$ cat src/rtl/sandbox_host_link.sv
// sandbox_host_link: host-side UART framing link for the sandbox process.
//   RX: assembles A5-led 6-byte frames into control/inputData and holds them
//       with dataReceived until clearDR; times out partial frames.
//   TX: on a transmitData rise, serialises 5A/status/outputData (LSB first).
// Ports:
//   masterClock, reset (sync, active-low)
//   rxValid/rxByte            byte stream from the UART receiver
//   txReady/txValid/txByte    byte stream to the UART transmitter
//   dataReceived/control/inputData/clearDR   frame handshake with the process
//   transmitData/status/outputData/txBusy    reply request from the process
//   rxError/rxOverrun         1-cycle pulses for timeout and dropped bytes
module sandbox_host_link #(
  parameter logic [7:0] RX_SYNC        = 8'hA5,
  parameter logic [7:0] TX_SYNC        = 8'h5A,
  parameter int         TIMEOUT_CYCLES = 1_000_000
) (
  input  logic        masterClock,
  input  logic        reset,
  input  logic        rxValid,
  input  logic [7:0]  rxByte,
  input  logic        txReady,
  output logic        txValid,
  output logic [7:0]  txByte,
  output logic        dataReceived,
  output logic [7:0]  control,
  output logic [31:0] inputData,
  input  logic        clearDR,
  input  logic        transmitData,
  input  logic [7:0]  status,
  input  logic [31:0] outputData,
  output logic        txBusy,
  output logic        rxError,
  output logic        rxOverrun
);
  localparam int CW = $clog2(TIMEOUT_CYCLES + 1);
  localparam logic [CW-1:0] T_LAST = CW'(TIMEOUT_CYCLES - 1);
  typedef enum logic [2:0] {R_HUNT, R_CTRL, R_D0, R_D1, R_D2, R_D3, R_HOLD} rx_state_t;
  typedef enum logic {T_IDLE, T_SEND} tx_state_t;
  rx_state_t rx_state_q, rx_state_d;
  tx_state_t tx_state_q, tx_state_d;
  logic [7:0]    control_q, control_d;
  logic [31:0]   data_q, data_d;
  logic [CW-1:0] tcnt_q, tcnt_d;
  logic          rx_err_q, rx_err_d, rx_ovr_q, rx_ovr_d;
  logic [2:0]    idx_q, idx_d;
  logic [47:0]   frame_q, frame_d;
  logic          trans_q;
  logic [1:0]    lane;
  logic          rise;
  assign lane = 2'(rx_state_q - R_D0);
  assign rise = transmitData & ~trans_q;
  always_comb begin
    rx_state_d = rx_state_q;
    control_d  = control_q;
    data_d     = data_q;
    tcnt_d     = '0;
    rx_err_d   = 1'b0;
    rx_ovr_d   = 1'b0;
    case (rx_state_q)
      R_HUNT: rx_state_d = (rxValid && rxByte == RX_SYNC) ? R_CTRL : R_HUNT;
      R_HOLD: begin
        rx_ovr_d   = rxValid;
        rx_state_d = clearDR ? R_HUNT : R_HOLD;
      end
      default:
        // An arriving byte beats a timeout expiring in the same cycle.
        if (rxValid) begin
          if (rx_state_q == R_CTRL) control_d = rxByte;
          else data_d[{lane, 3'b000} +: 8] = rxByte;
          rx_state_d = (rx_state_q == R_D3) ? R_HOLD : rx_state_t'(rx_state_q + 3'd1);
        end else if (tcnt_q == T_LAST) begin
          rx_state_d = R_HUNT;
          rx_err_d   = 1'b1;
        end else tcnt_d = tcnt_q + 1'b1;
    endcase
  end
  always_comb begin
    tx_state_d = tx_state_q;
    idx_d      = idx_q;
    frame_d    = frame_q;
    if (tx_state_q == T_IDLE) begin
      if (rise) begin
        tx_state_d = T_SEND;
        idx_d      = 3'd0;
        frame_d    = {outputData, status, TX_SYNC};
      end
    end else if (txReady) begin
      idx_d      = (idx_q == 3'd5) ? 3'd0 : idx_q + 3'd1;
      tx_state_d = (idx_q == 3'd5) ? T_IDLE : T_SEND;
    end
  end
  always_ff @(posedge masterClock) begin
    if (!reset) begin
      rx_state_q <= R_HUNT;
      tx_state_q <= T_IDLE;
      control_q  <= '0;
      data_q     <= '0;
      tcnt_q     <= '0;
      rx_err_q   <= 1'b0;
      rx_ovr_q   <= 1'b0;
      idx_q      <= '0;
      frame_q    <= '0;
      trans_q    <= 1'b0;
    end else begin
      rx_state_q <= rx_state_d;
      tx_state_q <= tx_state_d;
      control_q  <= control_d;
      data_q     <= data_d;
      tcnt_q     <= tcnt_d;
      rx_err_q   <= rx_err_d;
      rx_ovr_q   <= rx_ovr_d;
      idx_q      <= idx_d;
      frame_q    <= frame_d;
      trans_q    <= transmitData;
    end
  end
  assign dataReceived = rx_state_q == R_HOLD;
  assign control      = control_q;
  assign inputData    = data_q;
  assign rxError      = rx_err_q;
  assign rxOverrun    = rx_ovr_q;
  assign txValid      = tx_state_q == T_SEND;
  assign txBusy       = tx_state_q == T_SEND;
  assign txByte       = txValid ? frame_q[{idx_q, 3'b000} +: 8] : 8'h00;
endmodule

$ cat config.mk
export PLATFORM = asap7
export DESIGN_NAME = sandbox_host_link
export DESIGN_NICKNAME = d
export VERILOG_FILES = /design/src/rtl/sandbox_host_link.sv
export SDC_FILE = /design/constraint.sdc
export NUM_CORES = 1
export LEC_CHECK = 0
export ABC_CLOCK_PERIOD_IN_PS = 605
export BUFFER_PORTS_ARGS = -buffer_cell BUFx2_ASAP7_75t_R
export CAP_MARGIN = 15
export CORE_MARGIN = 1
export CORE_UTILIZATION = 44
export CORNER = TC
export DETAILED_ROUTE_END_ITERATION = 16
export GPL_TIMING_DRIVEN = 0
export PLACE_DENSITY = 0.73
export SLEW_MARGIN = 25
export SYNTH_ARGS = -nofsm -noshare
export SYNTH_HDL_FRONTEND = slang
export SYNTH_SLANG_ARGS = --single-unit
$ cat constraint.sdc
# times in ps, capacitances in fF
create_clock -name masterClock -period 605 [get_ports masterClock]
set_clock_uncertainty 10 [all_clocks]
set_input_delay 30.25 -clock masterClock [delete_from_list [all_inputs] [get_ports masterClock]]
set_output_delay 30.25 -clock masterClock [all_outputs]
set_load 2 [all_outputs]
==> impl_metrics.toml, run 1 <==
[status]
run_status = "finished, final reports clean"

[drt]
routedLengthm2_um = 573
wl_per_cell_um = 1.77
ant_nets = 0
topRoutingLayerUsed = "M5"
drt_iter0_markers = 119
route.detailed.drc = 0
m4_length_um = 138
drt_first_pass_iters = 4
m3WireLength_um = 791
route.vias.total = 5743
vias_per_cell = 6.50
postRouteWirelength_um = 1570

[synthesis]
synth_seq_area_share_pct = 44.9
synth_comb_area_leader = "simple AND/OR/NAND/NOR gates"
ys_warn_count = 1
post_synth_instance_area_um2 = 72.0
yosys_register_bits = 111
synth_compound_gate_area_share_pct = 21.6
synth.lib_cells_used.distinct = 22
postSynthCellCount = 565
share_of_the_synthesized_netlist_area_taken_by_xor_and_xnor_gates_pct = 0.891
syn-num-nets = 619
synth_simple_gate_area_share_pct = 23.1
async_reset_ff_share_pct = 0
synth_area_leaders = "DFFHQNx1_ASAP7_75t_R, OA211x2_ASAP7_75t_R, NAND2x1_ASAP7_75t_R, INVx1_ASAP7_75t_R, BUFx2_ASAP7_75t_R"
synth_top_area_share_pct = 44.9
ys_dominant_reg_cell = "DFFHQNx1_ASAP7_75t_R"
synth.avg_cell_area_um2 = 0.128
post_synth_fa_ha_maj_area_fraction_pct = 0
yosysTopAreaCell = "DFFHQNx1_ASAP7_75t_R"

[power_and_ir_drop]
power.total_uw = 412
p_leak_nw = 87.1
cellPowerDensity_nw_per_um2 = 4440
vdd.ir_drop.worst_mv = 1.73

[worst_setup_path]
arrival_ps = 324
critical_path.reg2reg.startpoint = "tcnt_q[2]"
cpLargestDelayFamily = "buffers and inverters"
kind_of_capture_point_of_the_worst_setup_path = "output port"
worstPathRequired_ps = 565
timing.setup.critical_path_class = "reg2out"
worst_path_max_delay_cell = "DFFHQNx1_ASAP7_75t_R"
crit_top_cell = "BUFx2_ASAP7_75t_R"
worstSetupEndpoint = "txByte[6]"
r2r_cells = 6
timing.critical_path.from_type = "flop"
worstReg2RegEnd = "tcnt_q[15]"
critical_path_peak_fanout = 10
worst_setup_path_startpoint = "idx_q[1]"
register_to_register_setup_slack_ps = 257
path_depth = 6
timing.critical_path.buf_inv = 3
ordered_cell_list_for_the_critical_path = "BUFx2, INVx1, NOR2x1, OA211x2, OA21x2, BUFx2"
cp_slowest_stage_delay_ps = 58

[die]
chipHeight_um = 14.8
core.rowCount = 47
pin_count = 107
floorplan.initialDensity_pct = 44.5
core_um2 = 162
die_area_um2 = 219
die_x_um = 14.8

[cts]
clk_path_buf_depth = 2
tritoncts = "done"
postCtsSetupBuffers = 0
cts_max_level = 3
number_of_sinks_handled_by_clock_tree_synthesis = 111
cts.root.buffer_cell = "BUFx4_ASAP7_75t_R"
clkTransAtPathRegs_ps = 41
cts_repair_resize_count = 0
worstSkewPairLatency_ps = 70
cts_made_buffers = 9

[finish]
ff_latch_area_um2 = 32.4
antenna_cells = 0
postLayoutCoreUtil_pct = 57.4
number_of_fill_cells = 807
area_delta_synth_final_pct = 28.9
post_route_cells_drive_above_1_share_pct = 51.8
design.final.nets = 839
area_occupied_by_multi_input_gates_um2 = 32.8

[sta]
max_slew.worst_pin.slew_ps = 59.1
fmax_mhz = 2750
rsz_0062_raised_after_global_routing = "false"
timing_max_transition_violations_final = 0
max_slew_margin_pct = 81.5
final.setup.tns_ps = 0
hold_violations = 0
period_share_pct = 60.2
final.setup.worst_slack_ps = 241
timing.final.crit_period_ps = 364
final-setup-viol-count = 0

[hold_path]
worstHoldPathType = "in2reg"

[place]
place.gp.congestion = 0.589
pre_cts_setup_slack_ps = 264
detailed_place_hpwl_um = 1130
io_buffers = 106

[global_route]
grt.overflow.total = 0
via_count_of_the_first_global_routing_pass = 5518
global_route_wire_length_before_repair_um = 2480
overall_global_routing_usage_pct = 8.80
grt_max_degree = 22

[flow_run]
max_cap_violations = 0
[worst min-delay path, cell delays in order]
cell                 delay [ps]
BUFx2_ASAP7_75t_R            15
BUFx2_ASAP7_75t_R            25
OA211x2_ASAP7_75t_R          33
[timing repair]
item | CTS | global route
endpoints found under the hold margin | 91 | 17
endpoints found under the setup margin | 0 | 0
hold buffers | 96 | 7
[cells in the mapped netlist (all sizes together) (8+ instances only)]
| cell type | n |
|---|---|
| AND3 | 27 |
| OA21 | 22 |
| AND2 | 8 |
| BUF | 43 |
| NAND2 | 115 |
| INV | 84 |
| OA211 | 102 |
| OR3 | 13 |
| OR4 | 9 |
| DFFHQN | 111 |
[placed cells by master, fill, tap and decap left out]
cell type                 count
INVx5_ASAP7_75t_R             1
NOR2x1_ASAP7_75t_R            4
AND3x2_ASAP7_75t_R            1
AND3x1_ASAP7_75t_R           26
OR4x1_ASAP7_75t_R             9
OR2x2_ASAP7_75t_R             4
CKINVDCx6p67_ASAP7_75t_R      2
XOR2x2_ASAP7_75t_R            4
OR3x1_ASAP7_75t_R            13
NAND3x1_ASAP7_75t_R           1
CKINVDCx10_ASAP7_75t_R        1
AOI21x1_ASAP7_75t_R           1
AND2x2_ASAP7_75t_R            8
OAI21x1_ASAP7_75t_R           4
AND4x1_ASAP7_75t_R            2
OR5x1_ASAP7_75t_R             3
OA21x2_ASAP7_75t_R           22
CKINVDCx8_ASAP7_75t_R         1
AO21x1_ASAP7_75t_R            4
BUFx2_ASAP7_75t_R           251
OA211x2_ASAP7_75t_R         102
BUFx4f_ASAP7_75t_R            1
NAND2x1_ASAP7_75t_R         115
CKINVDCx5p33_ASAP7_75t_R      1
BUFx4_ASAP7_75t_R             9
DFFHQNx1_ASAP7_75t_R        111
AO32x1_ASAP7_75t_R            4
INVx1_ASAP7_75t_R            84
BUFx6f_ASAP7_75t_R            1
[power by group]
part / internal [mW] / switching [mW] / total [mW]
sequential: 0.225 / 0.00611 / 0.231
combinational: 0.0312 / 0.0246 / 0.0558
clock: 0.0395 / 0.0859 / 0.125
total: 0.295 / 0.117 / 0.412
[per-layer routing]
metal  global-route usage, %  vias up
M3                      18.4      311
M6                         0        0
M4                      2.29       77
M1                         -     2330
M7                         0        -
M5                      3.11        0
M2                      18.9     3025
[cell families (layout without fill, tap and decap cells)]
group           Yosys count  after routing
simple gates            186            186
buf+inv                 127            352
compound gates          137            137
xor+xnor                  4              4
flops                   111            111
[per-stage QoR]
| step | cell area (um^2) | std cells | hold WS, ps |
|---|---|---|---|
| floorplan | 72.0 | 565 | 22.1 |
| global placement | 82.5 | 765 | 46.4 |
| detailed placement | 82.5 | 765 | 46.1 |
| CTS | 92.3 | 877 | 0.531 |
| global route | 92.8 | 884 | 0.499 |
| finish | 92.8 | 884 | 0.468 |
[flip-flops by register name, indices dropped and copies added, names as in the netlist]
register	flops
tcnt_q	20
control	8
frame_q	41
inputData	32
rxError	1
rxOverrun	1
txBusy	1
trans_q	1
rx_state_q	3
idx_q	3
[worst min-delay path by stage]
stage,start,end,slack (ps),cells past startpoint
after floorplan,rxValid,rxOverrun,22,1
after global placement,rxValid,rxOverrun,46,2
after detailed placement,rxValid,rxOverrun,46,2
after CTS,rxByte[1],inputData[9],0.5,3
after global routing,rxByte[6],inputData[22],0.5,3
final,rxByte[6],inputData[22],0.5,3
[area by class of cell]
cell class	instances	area share (%)
Clock buffer	10	1.11
Tap cell	94	2.95
Multi-Input combinational cell	327	35.3
Buffer	43	3.45
Timing Repair Buffer	209	16.4
Inverter	84	3.96
Sequential cell	111	34.9
Clock inverter	6	1.93
No activity file was read; power rests on OpenSTA's default activity.
==> inputs of run 2 (changes only) <==
Settings changed: ABC_AREA from default to 1, ABC_CLOCK_PERIOD_IN_PS 605 to 370.
Clock period 605 ps to 370 ps, I/O delays scaled along.
==> impl_metrics.toml, run 2 <==
[place]
pre_cts_setup_slack_ps = 97.0
place.gp.congestion = 0.600
detailed_place_hpwl_um = 1230
io_buffers = 106
placedCellCount = 819

[sta]
max_slew_margin_pct = 77.0
hold_violations = 0
max_slew.worst_pin.slew_ps = 73.6
final.setup.tns_ps = 0
timing_max_transition_violations_final = 0
rsz_0062_raised_after_global_routing = "false"
period_share_pct = 92.6
timing.final.crit_period_ps = 342
fmax_mhz = 2920
final.setup.worst_slack_ps = 27.5
final-setup-viol-count = 0

[finish]
final_common_cell = "BUFx2_ASAP7_75t_R"
postLayoutCoreUtil_pct = 58.0
antenna_cells = 0
regMostFlops = "frame_q"
area_occupied_by_multi_input_gates_um2 = 38.2
post_route_cells_drive_above_1_share_pct = 51.5
most_frequent_cells_in_the_layout = "BUFx2_ASAP7_75t_R, DFFHQNx1_ASAP7_75t_R, INVx1_ASAP7_75t_R, NAND2x1_ASAP7_75t_R, OA211x2_ASAP7_75t_R"
ff_latch_area_um2 = 32.4
largest_register_ffs = 41
number_of_fill_cells = 882
final_cells = 985
design.final.nets = 936
area_delta_synth_final_pct = 30.2

[synthesis]
yosys_register_bits = 111
syn-num-nets = 669
postSynthCellCount = 615
ys_dominant_reg_cell = "DFFHQNx1_ASAP7_75t_R"
synth_seq_area_share_pct = 41.3
synth_top_area_share_pct = 41.3
synth.lib_cells_used.distinct = 27
yosysTopAreaCell = "DFFHQNx1_ASAP7_75t_R"
synth_most_common_cell = "DFFHQNx1_ASAP7_75t_R"
synth_area_leaders = "DFFHQNx1_ASAP7_75t_R, NAND2x1_ASAP7_75t_R, OA211x2_ASAP7_75t_R, OA21x2_ASAP7_75t_R, INVx1_ASAP7_75t_R"
ys_warn_count = 1
post_synth_instance_area_um2 = 78.4
most_common_library_cells_after_synthesis = "DFFHQNx1_ASAP7_75t_R, INVx1_ASAP7_75t_R, NAND2x1_ASAP7_75t_R, OA211x2_ASAP7_75t_R, OA21x2_ASAP7_75t_R"
synth.avg_cell_area_um2 = 0.127
async_reset_ff_share_pct = 0

[global_route]
grt_m2_use_pct = 19.2
globalRoutem4Util_pct = 3.07
global_route_wire_length_before_repair_um = 2690
grt.busiest_layer = "M2"
via_count_of_the_first_global_routing_pass = 5863
grt.overflow.total = 0
grt_max_degree = 19
grt_use_m3_pct = 18.8
overall_global_routing_usage_pct = 8.91

[power_and_ir_drop]
sw_frac_of_total_pct = 25.6
clock_power_share_pct = 30.1
combPwrFrac_pct = 15.5
power_report.internal_total_uw = 510
vdd.ir_drop.worst_mv = 2.56
switchingPower_uw = 176
cellPowerDensity_nw_per_um2 = 6730
p_leak_nw = 96.9
seq_power_share_pct = 54.5

[status]
run_status = "finished, final reports clean"

[drt]
route.detailed.drc = 0
ant_nets = 0
postRouteWirelength_um = 1700
route.vias.total = 6111
wl_per_cell_um = 1.73
drt_first_pass_iters = 4
drt_iter0_markers = 109
vias_per_cell = 6.20

[cts]
number_of_sinks_handled_by_clock_tree_synthesis = 111
clk_path_buf_depth = 2
worstSkewPairLatency_ps = 69
tritoncts = "done"
cts.root.buffer_cell = "BUFx4_ASAP7_75t_R"
postCtsSetupBuffers = 0
cts_repair_resize_count = 0
holdBufCountCts = 134
clkTransAtPathRegs_ps = 34
cts_max_level = 3
cts_made_buffers = 9

[die]
floorplan.initialDensity_pct = 44.6
core.rowCount = 49
chipHeight_um = 15.3
die_x_um = 15.3
die_area_um2 = 235
core_um2 = 176
pin_count = 107

[worst_setup_path]
kind_of_capture_point_of_the_worst_setup_path = "output port"
arrival_ps = 314
worstPathRequired_ps = 342
timing.setup.critical_path_class = "reg2out"
critical_path_peak_fanout = 9
timing.critical_path.from_type = "flop"

[hold_path]
worstHoldPathType = "in2reg"

[flow_run]
max_cap_violations = 0
## run 2: final cells by class
| cell class | instances | share of cell area, % |
|---|---|---|
| multi-input cells | 366 | 37.5 |
| flip-flops and latches | 111 | 31.7 |
| repair buffers | 256 | 18.3 |
| inverters | 102 | 4.46 |
| plain buffers | 36 | 3.15 |
| well taps | 98 | 2.80 |
| clock buffers | 11 | 1.44 |
| clock inverters | 5 | 0.629 |
## run 2: worst max-delay path, stage by stage, from the launching register on
cell and delay (ps):
DFFHQNx1_ASAP7_75t_R 53, BUFx3_ASAP7_75t_R 29, INVx1_ASAP7_75t_R 29, NAND2x1_ASAP7_75t_R 37, AO21x1_ASAP7_75t_R 32, AO21x1_ASAP7_75t_R 27
AOI21x1_ASAP7_75t_R 13, BUFx2_ASAP7_75t_R 24
## run 2: kinds of logic (layout without fill, tap and decap cells)
kind of cell           count (synthesis)  count (layout)  share of synthesized area (%)
AO/OA/AOI/OAI                        177             177                           24.4
XOR/XNOR                              11              11                           2.25
AND/OR/NAND/NOR                      178             178                           22.1
buffers and inverters                138             410                           9.90
flip-flops                           111             111                           41.3
## run 2: worst paths after layout
check	from	slack [ps]	to	cells past startpoint
max	idx_q[2]	28	txByte[2]	7
min	rxByte[2]	4	rx_state_q[0]	6
max reg2reg	tcnt_q[0]	96	tcnt_q[17]	7
min reg2reg	rx_state_q[0]	57	rx_state_q[0]	2
## run 2: power by group through the flow
stage | registers, mW | logic, mW | clock network (mW)
after floorplan | 0.389 | 0.0574 | 0
after global placement | 0.389 | 0.0764 | 0
after detailed placement | 0.389 | 0.0769 | 0
after CTS | 0.374 | 0.103 | 0.208
after global routing | 0.374 | 0.111 | 0.218
final | 0.374 | 0.106 | 0.206
## run 2: metal layers
metal  vias to the layer above  part of all wire (%)  wire length (um)
M1                        2524                     -                 -
M2                        3234                    38               643
M3                         297                    51               871
M4                          56                   8.4               143
M5                           0                   2.5                42
M6                           0                     0                 0
M7                           -                     0                 0
## run 2: per-stage QoR
step                area, um^2  total power, mW  hold slack (ps)
global placement          88.9            0.466             36.1
floorplan                 78.4            0.446             15.5
CTS                        101            0.685            0.128
finish                     102            0.686             3.61
global route               102            0.703            0.170
detailed placement        88.9            0.466             36.2
==> inputs of run 3 (changes only) <==
Settings changed: ABC_AREA 1 to 0, BUFFER_PORTS_ARGS -buffer_cell BUFx2_ASAP7_75t_R to -buffer_cell BUFx4_ASAP7_75t_R, CORE_UTILIZATION 44 to 50, PLACE_DENSITY 0.73 to 0.8.
==> impl_metrics.toml, run 3 (same netlist as run 1, synthesis figures left out) <==
[global_route]
overall_global_routing_usage_pct = 9.96
global_route_wire_length_before_repair_um = 2550
via_count_of_the_first_global_routing_pass = 5739
grt_max_degree = 19
grt.overflow.total = 0

[finish]
final_common_cell = "BUFx2_ASAP7_75t_R"
most_frequent_cells_in_the_layout = "BUFx2_ASAP7_75t_R, NAND2x1_ASAP7_75t_R, BUFx4_ASAP7_75t_R, DFFHQNx1_ASAP7_75t_R, OA211x2_ASAP7_75t_R"
regMostFlops = "frame_q"
antenna_cells = 0
largest_register_ffs = 41
area_delta_synth_final_pct = 32.2
design.final.nets = 844
final_cells = 883
post_route_cells_drive_above_1_share_pct = 52.1
number_of_fill_cells = 670

[worst_setup_path]
kind_of_capture_point_of_the_worst_setup_path = "output port"
critical_path.reg2reg.startpoint = "tcnt_q[0]"
worstPathRequired_ps = 342
cp_slowest_stage_delay_ps = 58
worstReg2RegEnd = "tcnt_q[17]"
register_to_register_setup_slack_ps = 19
worstSetupEndpoint = "txByte[6]"
timing.critical_path.from_type = "flop"
critical_path_peak_fanout = 10
arrival_ps = 329
worst_path_max_delay_cell = "DFFHQNx1_ASAP7_75t_R"
timing.setup.critical_path_class = "reg2out"
ordered_cell_list_for_the_critical_path = "BUFx2, INVx1, NOR2x1, OA211x2, OA21x2, BUFx4"
worst_setup_path_startpoint = "idx_q[1]"
r2r_cells = 6

[sta]
timing_max_transition_violations_final = 0
max_slew.worst_pin.slew_ps = 58.8
final.setup.tns_ps = 0
final-setup-viol-count = 0
max_slew_margin_pct = 81.6
timing.final.crit_period_ps = 357
fmax_mhz = 2800
hold_violations = 0
period_share_pct = 96.6
rsz_0062_raised_after_global_routing = "false"
final.setup.worst_slack_ps = 12.7

[die]
floorplan.initialDensity_pct = 50.8
chipHeight_um = 14.0
pin_count = 107
core_um2 = 142
die_area_um2 = 196
core.rowCount = 44
die_x_um = 14.0

[status]
run_status = "finished, final reports clean"

[cts]
holdBufCountCts = 105
clkTransAtPathRegs_ps = 34
cts_made_buffers = 9
postCtsSetupBuffers = 0
cts.root.buffer_cell = "BUFx4_ASAP7_75t_R"
tritoncts = "done"
number_of_sinks_handled_by_clock_tree_synthesis = 111
worstSkewPairLatency_ps = 70
clk_path_buf_depth = 2
cts_repair_resize_count = 0
cts_max_level = 3

[power_and_ir_drop]
cellPowerDensity_nw_per_um2 = 7190
vdd.ir_drop.worst_mv = 3.00
p_leak_nw = 95.5

[drt]
vias_per_cell = 6.60
route.detailed.drc = 0
ant_nets = 0
route.vias.total = 5827
drt_iter0_markers = 158
wl_per_cell_um = 1.79
postRouteWirelength_um = 1580
drt_first_pass_iters = 3

[place]
pre_cts_setup_slack_ps = 27.7
place.gp.congestion = 0.564
detailed_place_hpwl_um = 1110
io_buffers = 106
placedCellCount = 759

[flow_run]
max_cap_violations = 0

[hold_path]
worstHoldPathType = "in2reg"
==> run 3: per-layer routing <==
metal	wire, um	vias up	part of all wire [%]	global-route usage (%)
M1	-	2340	-	-
M2	544	3024	34	20.4
M3	817	376	52	21.5
M4	157	85	9.9	2.97
M5	64	2	4.0	3.37
M6	0	0	0	0
M7	0	-	0	0
==> run 3: power by group <==
group	total [mW]	internal (mW)	switching, mW
Clock	0.209	0.0858	0.123
Sequential	0.378	0.368	0.00991
Combinational	0.0987	0.0579	0.0407
==> run 3: through the flow <==
step           hold WS [ps]  utilization, %  cell area, um^2  total power [mW]
2_1_floorplan          10.4               -             72.0             0.445
3_3_place_gp           39.9            60.3             85.4             0.471
3_5_place_dp           39.8            60.3             85.4             0.472
4_1_cts               0.460            67.0             95.0             0.686
5_1_grt                3.85            67.2             95.3             0.701
6_report               7.45            67.2             95.3             0.685
==> run 3: worst max-delay path, delay by kind of cell, from the launching register on <==
kind	cells	cell delay (ps)
AOI/OAI and AO/OA	2	75
buffers and inverters	3	92
DFF	1	58
and+or+nand+nor	1	33
==> run 3: area by class of cell <==
type | count | area [um^2] | share of cell area, %
buffer | 43 | 3.21 | 3.37
clock buffer | 12 | 1.55 | 1.62
clock inverter | 4 | 0.423 | 0.444
inverter | 84 | 3.67 | 3.86
multi-input combinational | 327 | 32.8 | 34.4
sequential | 111 | 32.4 | 34.0
tap | 88 | 2.57 | 2.69
timing repair buffer | 214 | 18.7 | 19.6
==> run 3: worst min path at each step <==
stage,from,end,slack [ps],cells past startpoint
2_1_floorplan,rxValid,rxOverrun,10,1
3_3_place_gp,rxValid,rxOverrun,40,2
3_5_place_dp,rxValid,rxOverrun,40,2
4_1_cts,reset,rx_state_q[0],0.5,4
5_1_grt,status[3],frame_q[11],4,4
6_report,status[3],frame_q[11],7,4
